$ cat src/rtl/gray_conv_pkg.sv
// Shared types and helpers for the Gray-decode arbiter slice.
package gray_conv_pkg;

  localparam int CNT_W   = 16;
  localparam int MAX_REQ = 32;

  typedef struct packed {
    logic       found;
    logic [4:0] idx;
  } pick_t;

  // Width of a requester index; a single requester still gets one bit.
  function automatic int id_width(input int n);
    return (n > 1) ? $clog2(n) : 1;
  endfunction

  // Round-robin search: first set bit of vld at or after ptr, wrapping at n.
  function automatic pick_t rr_pick(input logic [MAX_REQ-1:0] vld,
                                    input int unsigned        ptr,
                                    input int unsigned        n);
    pick_t       r;
    int unsigned idx;
    r = '0;
    for (int unsigned k = 0; k < MAX_REQ; k++) begin
      if (k < n) begin
        idx = ptr + k;
        if (idx >= n) idx = idx - n;
        if (!r.found && vld[idx[4:0]]) begin
          r.found = 1'b1;
          r.idx   = idx[4:0];
        end
      end
    end
    return r;
  endfunction

endpackage

$ cat src/rtl/gray_to_binary.sv
// Combinational Gray-to-binary decoder.
module gray_to_binary #(
  parameter int N = 4
) (
  input  logic [N-1:0] gray_i,
  output logic [N-1:0] bin_o
);

  // Each binary bit is the running XOR of the Gray bits from the MSB down.
  always_comb begin
    bin_o        = '0;
    bin_o[N-1]   = gray_i[N-1];
    for (int unsigned k = 1; k < N; k++) begin
      bin_o[N-1-k] = bin_o[N-k] ^ gray_i[N-1-k];
    end
  end

endmodule

$ cat src/rtl/gray_conv_arbiter.sv
// Round-robin sharing of one Gray decoder among NUM_REQ requesters,
// with a single registered, ID-tagged result stage.
module gray_conv_arbiter
  import gray_conv_pkg::*;
#(
  parameter  int NUM_REQ = 4,
  parameter  int W       = 4,
  localparam int IDW     = id_width(NUM_REQ)
) (
  input  logic               clk,
  input  logic               rst_n,
  input  logic [NUM_REQ-1:0] req_valid,
  output logic [NUM_REQ-1:0] req_ready,
  input  logic [W-1:0]       req_gray [NUM_REQ],
  output logic               out_valid,
  input  logic               out_ready,
  output logic [W-1:0]       out_binary,
  output logic [IDW-1:0]     out_id,
  output logic [CNT_W-1:0]   out_count
);

  logic [IDW-1:0]   ptr_q,        ptr_d;
  logic             out_valid_q,  out_valid_d;
  logic [W-1:0]     out_binary_q, out_binary_d;
  logic [IDW-1:0]   out_id_q,     out_id_d;
  logic [CNT_W-1:0] out_count_q,  out_count_d;

  pick_t          pick;
  logic [IDW-1:0] grant;
  logic           can_accept;
  logic           accept;
  logic           drain;
  logic [W-1:0]   gray_sel;
  logic [W-1:0]   bin_sel;
  logic           pick_unused;

  assign pick_unused = &{1'b0, pick.idx};

  gray_to_binary #(.N(W)) u_g2b (
    .gray_i (gray_sel),
    .bin_o  (bin_sel)
  );

  // Arbitration, handshake decode and next-state selection.
  always_comb begin
    pick       = rr_pick(MAX_REQ'(req_valid), 32'(ptr_q), 32'(NUM_REQ));
    grant      = pick.idx[IDW-1:0];
    can_accept = !out_valid_q || out_ready;
    // Gated by rst_n so nothing is offered as accepted in a reset cycle.
    accept     = rst_n && pick.found && can_accept;
    drain      = out_valid_q && out_ready;
    gray_sel   = req_gray[grant];

    req_ready = '0;
    if (accept) req_ready[grant] = 1'b1;

    ptr_d        = ptr_q;
    out_valid_d  = out_valid_q;
    out_binary_d = out_binary_q;
    out_id_d     = out_id_q;
    out_count_d  = out_count_q + CNT_W'(drain);

    if (accept) begin
      out_valid_d  = 1'b1;
      out_binary_d = bin_sel;
      out_id_d     = grant;
      ptr_d        = (grant == IDW'(NUM_REQ - 1)) ? '0 : grant + 1'b1;
    end else if (drain) begin
      out_valid_d  = 1'b0;
    end
  end

  // State registers with synchronous active-low reset.
  always_ff @(posedge clk) begin
    if (!rst_n) begin
      ptr_q        <= '0;
      out_valid_q  <= 1'b0;
      out_binary_q <= '0;
      out_id_q     <= '0;
      out_count_q  <= '0;
    end else begin
      ptr_q        <= ptr_d;
      out_valid_q  <= out_valid_d;
      out_binary_q <= out_binary_d;
      out_id_q     <= out_id_d;
      out_count_q  <= out_count_d;
    end
  end

  assign out_valid  = out_valid_q;
  assign out_binary = out_binary_q;
  assign out_id     = out_id_q;
  assign out_count  = out_count_q;

endmodule

$ cat config.mk
export PLATFORM = ihp-sg13g2
export DESIGN_NAME = gray_conv_arbiter
export DESIGN_NICKNAME = d
export VERILOG_FILES = /design/src/rtl/gray_conv_pkg.sv /design/src/rtl/gray_to_binary.sv /design/src/rtl/gray_conv_arbiter.sv
export SDC_FILE = /design/constraint.sdc
export NUM_CORES = 1
export LEC_CHECK = 0
export ABC_AREA = 1
export BUFFER_PORTS_ARGS = -buffer_cell sg13g2_buf_2
export CORE_UTILIZATION = 45
export CTS_BUF_LIST = sg13g2_buf_16
export DETAILED_ROUTE_END_ITERATION = 6
export GPL_TIMING_DRIVEN = 0
export PLACE_DENSITY_LB_ADDON = 0.2
export SYNTH_ARGS = -nofsm -noshare
export SYNTH_HDL_FRONTEND = slang
export SYNTH_HIERARCHICAL = 1
export SYNTH_SLANG_ARGS = --single-unit
export TNS_END_PERCENT = 5
$ cat constraint.sdc
create_clock -name clk -period 3.7 [get_ports clk]
set_input_delay 0.185 -clock clk [delete_from_list [all_inputs] [get_ports clk]]
set_output_delay 0.185 -clock clk [all_outputs]
set_load 0.05 [all_outputs]
==> flow_summary.ini, run 1 <==
[die]
ioPinCount = 50
die_y_um = 111.3
taps = 0
rows = 19
fp.coreArea_um2 = 5447
die_w_um = 111.3
dieArea_um2 = 12390
start_util_pct = 48.10

[finish]
instances_no_fill = 281
drive_above_1_share_pct = 22.78
nFillCells = 296
nNetsFinal = 303
area_delta_synth_final_pct = 33.66
antenna_cells = 0

[timing]
finalCriticalPeriod_ns = 2.190
slew_headroom_pct = 91.87
final-setup-viol-count = 0
drv_slew = 0
fin_skew_ns = 0.001214
setup_tns_ns = 0
finalHoldViolations = 0
fmax_ghz = 0.4566
tightest_slew_ns = 0.2040
drv_fanout = 0
rsz0062_at_grt = false
fin_crit_sh_pct = 59.19

[critical_path]
crit_type = register to register
rrSetupSlack_ns = 1.51
crit_chain = buf_1 -> buf_1 -> o21ai_1 -> nand2b_1 -> inv_1 -> a21oi_1 -> nand4_1 -> nand3_1 -> inv_1 -> nand2_1 -> inv_1 -> a22oi_1 -> nand3_1 -> nand2_2 -> nand2_2 -> nand2_2 -> nand3_1 -> nand2_1 -> inv_1 -> o21ai_1
cp_max_fo = 8
slowest_stage = dfrbpq_1
critPathCaptureType = register
cp-start-kind = register
critPathArrivalTime_ns = 2.19
reg2reg_to = out_binary[0]
worstReg2RegStart = ptr_q[0]
critPathMaxStageDelay_ns = 0.19
crit_buf_inv = 6
cp.required_ns = 3.70
critical-path-top-delay-family = simple AND/OR/NAND/NOR gates
rr_worst_depth = 20
cpMostUsedCell = inv_1

[grt]
grt_max_degree = 9
grt_usage_pct = 5.556
grt_pass1_wl_um = 7884
antenna_found_initial = 0
grt_overflow_total = 0
grt_pass1_vias = 1428

[min_path]
hold_path_class = input pin to register
hold_path_end = ptr_q[0]
min_from = rst_n
min_delay_path_depth = 3

[job]
maxCapViolCount = 0

[clock_network]
clock_path_buffers = 2
clock-sinks = 25
clkLatencyLatePin_ns = 0.13
path_clk_slew_ns = 0.02
cts_setup_buffers = 0
cts_root_buffer = buf_16
postCtsHoldBufs = 0
htree_levels = 2
cts.repair.resized = 0
cts-buffers-inserted = 5
cts_tree = built

[detailed_routing]
vias = 1361
wl_metal3_um = 2013
vias_per_cell = 4.843
detail_route.wirelength_um = 4868
drtPass1Iterations = 4
drtIter0Drc = 58
routedLengthmetal2_um = 2730
post_drt_wl_per_cell_um = 17.32
final_antenna_net_count = 0
drc = 0
dr_wl_metal4_um = 123

[pwr]
power_density_nw_per_um2 = 395.8
p_leak_nw = 140.9
vdd_ir_drop_max_mv = 4.370

[yosys]
netlist_instances = 197
ys_types = 21
ys_ff_latch = 25
synthesis.area_um2 = 2620
yosysSeqAreaShare_pct = 46.75
yosys_warnings = 4
avgSynthCellArea_um2 = 13.30

[place]
dp_cells = 273
gp_congestion = 0.4674
io_buffers = 48
dp_hpwl_um = 4137

[run_status]
status = complete, no violations
[stage by stage]
stage | cell area, um2 | total power [mW] | hold WS, ns | setup slack [ns] | utilization [%]
floorplan | 2794 | 0.9781 | 0.3237 | 1.897 | -
global placement | 3230 | 1.103 | 0.2833 | 1.629 | 59.29
detailed placement | 3259 | 1.117 | 0.2908 | 1.511 | 59.83
CTS | 3502 | 1.396 | 0.2639 | 1.502 | 64.29
global route | 3502 | 1.497 | 0.2841 | 1.240 | 64.29
finish | 3502 | 1.386 | 0.2747 | 1.510 | 64.29
[worst max-delay path by stage]
stage          startpoint             to  cells past startpoint
2_1_floorplan    ptr_q[0]  out_binary[0]                     19
3_3_place_gp     ptr_q[0]  out_binary[0]                     19
3_5_place_dp     ptr_q[0]  out_binary[0]                     20
4_1_cts          ptr_q[0]  out_binary[0]                     20
5_1_grt          ptr_q[0]  out_binary[0]                     20
6_report         ptr_q[0]  out_binary[0]                     20
[cells in the mapped netlist]
master / count / area, um2
a22oi_1: 6 / 65.09
nand2b_2: 1 / 14.52
nand2_1: 28 / 203.2
inv_4: 2 / 21.77
nand4_1: 4 / 43.55
nor3_1: 13 / 117.9
dfrbpq_1: 25 / 1225
nor2b_2: 1 / 12.70
xnor2_1: 1 / 14.52
nor3_2: 3 / 48.99
and2_1: 1 / 9.072
tiehi: 1 / 7.258
a21oi_1: 9 / 81.65
nand2b_1: 3 / 27.22
nand3_1: 16 / 145.2
buf_1: 6 / 43.55
nand2_2: 4 / 43.55
o21ai_1: 9 / 81.65
a221oi_1: 1 / 14.52
nor2_1: 31 / 225.0
inv_1: 32 / 174.2
[layout by cell type (no fill, tap or decap), types with 2 or more instances in the layout]
cell and instances:
a21oi_1 9, a22oi_1 6, buf_1 10, buf_16 5
buf_2 48, dfrbpq_1 25, inv_1 35, inv_4 2
nand2_1 28, nand2_2 4, nand2b_1 3, nand3_1 16
nand4_1 4, nor2_1 31, nor3_1 13, nor3_2 3
o21ai_1 9, tiehi 25
[power breakdown]
| group | internal, mW | switching (mW) |
|---|---|---|
| clock network | 0.199 | 0.0758 |
| registers | 0.428 | 0.0140 |
| logic | 0.222 | 0.448 |
| total | 0.849 | 0.537 |
[worst register-to-register path, stage by stage (launching register included)]
cell,delay (ns)
dfrbpq_1,0.19
buf_1,0.10
buf_1,0.16
o21ai_1,0.12
nand2b_1,0.06
inv_1,0.04
a21oi_1,0.16
nand4_1,0.13
nand3_1,0.13
inv_1,0.10
nand2_1,0.06
inv_1,0.08
a22oi_1,0.10
nand3_1,0.19
nand2_2,0.08
nand2_2,0.08
nand2_2,0.04
nand3_1,0.08
nand2_1,0.05
inv_1,0.03
o21ai_1,0.08
[flip-flops by register name, summed over array words and instances (netlist names)]
name and cells:
out_count 16, out_valid 1, out_id 2, out_binary 4, ptr_q 2
[cell families after synthesis]
group | synth area share (%)
xor+xnor | 0.5541
compound gates | 9.272
flops | 46.75
buf+inv | 9.142
other cells | 0.2770
simple gates | 34.01
[layout make-up]
class	count	area (um2)	area share, %
plain buffers	6	43.55	1.244
clock buffers	5	226.8	6.477
clock inverters	3	16.33	0.4663
inverters	34	196.0	5.596
multi-input cells	131	1149	32.80
flip-flops and latches	25	1225	34.97
tie cells	25	181.4	5.181
repair buffers	52	464.5	13.26
[layer usage]
metal	global-route usage [%]	up-vias	share of wire, %
Metal3	8.679	17	41
Metal5	0	-	0
Metal1	-	796	-
Metal2	14.24	548	56
Metal4	0	0	2.5
Note: power is estimated with default switching activity, not from simulation.
==> run 2: changes to the inputs <==
==> constraint.sdc (replaced) <==
create_clock -name clk -period 2.3 [get_ports clk]
set_input_delay 0.115 -clock clk [delete_from_list [all_inputs] [get_ports clk]]
set_output_delay 0.115 -clock clk [all_outputs]
set_load 0.05 [all_outputs]
==> flow_summary.ini, run 2 (synthesized netlist as in run 1, its figures left out) <==
[clock_network]
cts_root_buffer = buf_16
cts_tree = built
clock_path_buffers = 2
path_clk_slew_ns = 0.02
htree_levels = 2
postCtsHoldBufs = 0
cts-buffers-inserted = 5
clkLatencyLatePin_ns = 0.13
clock-sinks = 25

[timing]
finalCriticalPeriod_ns = 2.084
drv_slew = 0
finalHoldViolations = 0
final-setup-viol-count = 0
fmax_ghz = 0.4799
hold_slack_ns = 0.2020
tightest_slew_ns = 0.2025
fin_crit_sh_pct = 90.60
drv_fanout = 0
fin_skew_ns = 0.001206
slew_headroom_pct = 91.92

[detailed_routing]
drc = 0
post_drt_wl_per_cell_um = 17.18
detail_route.wirelength_um = 4879
final_antenna_net_count = 0
vias_per_cell = 4.866
drtIter0Drc = 51
drtPass1Iterations = 4
vias = 1382

[grt]
antenna_found_initial = 0
grt_max_degree = 9
grt_usage_pct = 5.556
grt_overflow_total = 0
grt_pass1_wl_um = 7884
grt_pass1_vias = 1428

[critical_path]
critPathCaptureType = register
crit_type = register to register
cp_max_fo = 8
crit_chain = buf_1 -> buf_2 -> a21oi_1 -> nor2_1 -> inv_1 -> nor2_1 -> a21oi_1 -> o21ai_1 -> nand2_1 -> nand2_1 -> inv_1 -> a22oi_1 -> nand3_1 -> buf_4 -> inv_4 -> nand2_2 -> nand3_1 -> nand3_1 -> nand2_1 -> inv_1 -> o21ai_1
cp.required_ns = 2.30
critPathArrivalTime_ns = 2.08
critical-path-top-delay-family = simple AND/OR/NAND/NOR gates
crit_start = ptr_q[0]
worstReg2RegStart = ptr_q[0]
cp-start-kind = register
critPathMaxStageDelay_ns = 0.19
slowest_stage = dfrbpq_1
crit_buf_inv = 7

[place]
dp_hpwl_um = 4137
gp_congestion = 0.4674
io_buffers = 48

[min_path]
min_from = rst_n
hold_path_class = input pin to register

[finish]
final_common_cell = buf_2
multi_input_area_um2 = 1154
antenna_cells = 0
nNetsFinal = 306
largest_reg_flops = 16
utilization_pct = 64.99
drive_above_1_share_pct = 23.94
regArea_um2 = 1225
layout_common_cells = buf_2 (49), inv_1 (34), nor2_1 (31)
nFillCells = 292
area_delta_synth_final_pct = 35.11

[pwr]
power_density_nw_per_um2 = 649.8
p_leak_nw = 139.4
vdd_ir_drop_max_mv = 6.984

[die]
die_w_um = 111.3
die_y_um = 111.3
dieArea_um2 = 12390
start_util_pct = 48.10
fp.coreArea_um2 = 5447
taps = 0
rows = 19
ioPinCount = 50

[job]
maxCapViolCount = 0

[run_status]
status = complete, no violations
run 2: stage by stage:
step	area, um2	total power [mW]	TNS (ns)	worst slack [ns]	cells
global placement	3230	1.774	0	0.2292	269
global route	3540	2.475	-0.02427	-0.02427	284
detailed placement	3259	1.797	0	0.1113	273
finish	3540	2.300	0	0.2162	284
floorplan	2794	1.573	0	0.4968	221
CTS	3502	2.245	0	0.1024	281
run 2: area by class of cell:
class	instances	area share (%)
flip-flops and latches	25	34.60
multi-input cells	131	32.60
repair buffers	55	13.99
clock buffers	5	6.407
inverters	34	5.587
tie cells	25	5.126
plain buffers	6	1.230
clock inverters	3	0.4613
run 2: timing repair:
| action | CTS | global route |
|---|---|---|
| resized for setup | 0 | 3 |
| setup buffers | 0 | 3 |
| endpoints found under the setup margin | 0 | 3 |
run 2: path summary, 6_finish.rpt:
| check | end | cells after the start | slack (ns) |
|---|---|---|---|
| hold reg to reg | out_binary[1] | 2 | 0.29 |
| setup / recovery | out_binary[0] | 21 | 0.22 |
| hold / removal | ptr_q[0] | 3 | 0.20 |
| setup reg to reg | out_binary[0] | 21 | 0.22 |
run 2: power breakdown:
group	internal, mW	switching (mW)	total [mW]
clock network	0.320	0.122	0.443
logic	0.404	0.743	1.15
registers	0.688	0.0225	0.711
run 2: worst register-to-register path: cells and delay by family, from the launching register on:
kind	cells	stage delay [ns]
flops	1	0.19
simple gates	9	0.81
buf+inv	7	0.56
compound gates	5	0.41
run 2: metal layers:
| metal | track usage, % | wire (um) | vias to the layer above |
|---|---|---|---|
| Metal5 | 0 | 0 | - |
| Metal1 | - | - | 800 |
| Metal2 | 14.24 | 2766 | 563 |
| Metal4 | 0 | 63 | 0 |
| Metal3 | 8.679 | 2050 | 19 |
==> run 3: changes to the inputs <==
--- a/config.mk
+++ b/config.mk
@@ -8,7 +8,7 @@
 export ABC_AREA = 1
 export BUFFER_PORTS_ARGS = -buffer_cell sg13g2_buf_2
 export CORE_UTILIZATION = 45
-export CTS_BUF_LIST = sg13g2_buf_16
+export CTS_BUF_LIST = sg13g2_buf_4 sg13g2_buf_8
 export DETAILED_ROUTE_END_ITERATION = 6
 export GPL_TIMING_DRIVEN = 0
 export PLACE_DENSITY_LB_ADDON = 0.2
==> flow_summary.ini, run 3 (synthesized netlist as in run 1, its figures left out) <==
[run_status]
status = complete, no violations

[timing]
finalHoldViolations = 0
fmax_ghz = 0.4797
drv_slew = 0
fin_skew_ns = 0.003393
final-setup-viol-count = 0
drv_fanout = 0
setup_slack_ns = 0.2152
setup_tns_ns = 0
slew_headroom_pct = 91.91
hold_slack_ns = 0.1449
tightest_slew_ns = 0.2029
finalCriticalPeriod_ns = 2.085
fin_crit_sh_pct = 90.64

[detailed_routing]
post_drt_wl_per_cell_um = 17.23
routedLengthmetal2_um = 2754
drtIter0Drc = 59
final_antenna_net_count = 0
drtPass1Iterations = 4
drc = 0
vias_per_cell = 4.926
detail_route.wirelength_um = 4892
wl_metal3_um = 2076
dr_wl_metal4_um = 61
vias = 1399

[pwr]
comb_power_share_pct = 56.7
cellInternalPower_mw = 1.175
switching_share_pct = 42.14
p_clk_share_pct = 8.5
power_mw = 2.031
power_density_nw_per_um2 = 599.2
p_leak_nw = 144.1
p_seq_share_pct = 34.8
vdd_ir_drop_max_mv = 6.983
p_sw_mw = 0.8559

[critical_path]
cp.required_ns = 2.36
critPathCaptureType = register
cp_max_fo = 8
crit_type = register to register
cp-start-kind = register
critPathArrivalTime_ns = 2.14

[grt]
use_metal3_pct = 8.767
grtUsagemetal2_pct = 14.08
antenna_found_initial = 0
grt_pass1_wl_um = 7876
grt_pass1_vias = 1426
grt_usage_pct = 5.548
metal4_usage_pct = 0
top_usage_layer = Metal2
grt_overflow_total = 0
grt_max_degree = 9

[place]
dp_slack_ns = 0.1113
dp_cells = 273
dp_hpwl_um = 4137
io_buffers = 48
gp_congestion = 0.4674

[min_path]
hold_path_class = input pin to register

[finish]
multi_input_area_um2 = 1158
layout_common_cells = buf_2 (49), inv_1 (34), nor2_1 (31)
antenna_cells = 0
final_common_cell = buf_2
area_delta_synth_final_pct = 29.36
nNetsFinal = 306
regArea_um2 = 1225
drive_above_1_share_pct = 24.30
nFillCells = 303
instances_no_fill = 284
largest_reg_flops = 16

[die]
die_y_um = 111.3
rows = 19
taps = 0
ioPinCount = 50
fp.coreArea_um2 = 5447
die_w_um = 111.3
dieArea_um2 = 12390
start_util_pct = 48.10

[clock_network]
clock_path_buffers = 2
path_clk_slew_ns = 0.05
cts_root_buffer = buf_4
clkLatencyLatePin_ns = 0.19
cts_tree = built
cts-buffers-inserted = 5
htree_levels = 2
postCtsHoldBufs = 0
clock-sinks = 25

[job]
maxCapViolCount = 0
## run 3: timing repair
item,4_1_cts,5_1_grt
endpoints found under the setup margin,0,3
gates resized for setup,0,4
setup buffers,0,3
## run 3: area by class of cell
class | instances | area share (%)
Sequential cell | 25 | 36.13
Multi-Input combinational cell | 131 | 34.15
Timing Repair Buffer | 55 | 14.61
Inverter | 34 | 5.835
Tie cell | 25 | 5.353
Clock buffer | 5 | 2.141
Buffer | 6 | 1.285
Clock inverter | 3 | 0.4818
## run 3: worst max-delay path: stages (launching register included)
cell and delay (ns):
dfrbpq_1 0.20, buf_1 0.10, buf_2 0.13, nor2_1 0.05
a21oi_1 0.09, nand2_1 0.08, nand2_1 0.06, inv_1 0.05
nand4_1 0.05, nand3_1 0.15, buf_1 0.11, nor2_1 0.15
a22oi_1 0.12, nand3_1 0.09, buf_4 0.11, inv_4 0.02
nand2_2 0.04, nand2_2 0.07, nand2_2 0.04, nand3_1 0.08
nand2_1 0.05, inv_1 0.03, o21ai_1 0.08
## run 3: routing by layer
| metal | vias to the layer above | part of all wire, % |
|---|---|---|
| Metal1 | 801 | - |
| Metal2 | 580 | 56 |
| Metal3 | 18 | 42 |
| Metal4 | 0 | 1.2 |
| Metal5 | - | 0 |
## run 3: worst paths after layout
| kind | slack [ns] | to | start | cells past startpoint |
|---|---|---|---|---|
| worst max register to register | 0.22 | out_binary[0] | ptr_q[0] | 22 |
| worst max-delay path | 0.22 | out_binary[0] | ptr_q[0] | 22 |
| worst min register to register | 0.30 | out_binary[1] | out_binary[1] | 2 |
| worst min-delay path | 0.14 | ptr_q[0] | rst_n | 3 |
## run 3: through the flow
| stage | cell area (um2) | util [%] |
|---|---|---|
| after floorplan | 2794 | - |
| after global placement | 3230 | 59.29 |
| after detailed placement | 3259 | 59.83 |
| after CTS | 3348 | 61.46 |
| after global routing | 3389 | 62.23 |
| final | 3389 | 62.23 |
## run 3: power by group through the flow
stage               clock, mW  combinational [mW]  sequential, mW
finish                  0.173                1.15           0.707
floorplan                   0               0.791           0.782
CTS                     0.179                1.08           0.707
global placement            0                1.06           0.714
global route            0.198                1.30           0.710
detailed placement          0                1.08           0.716
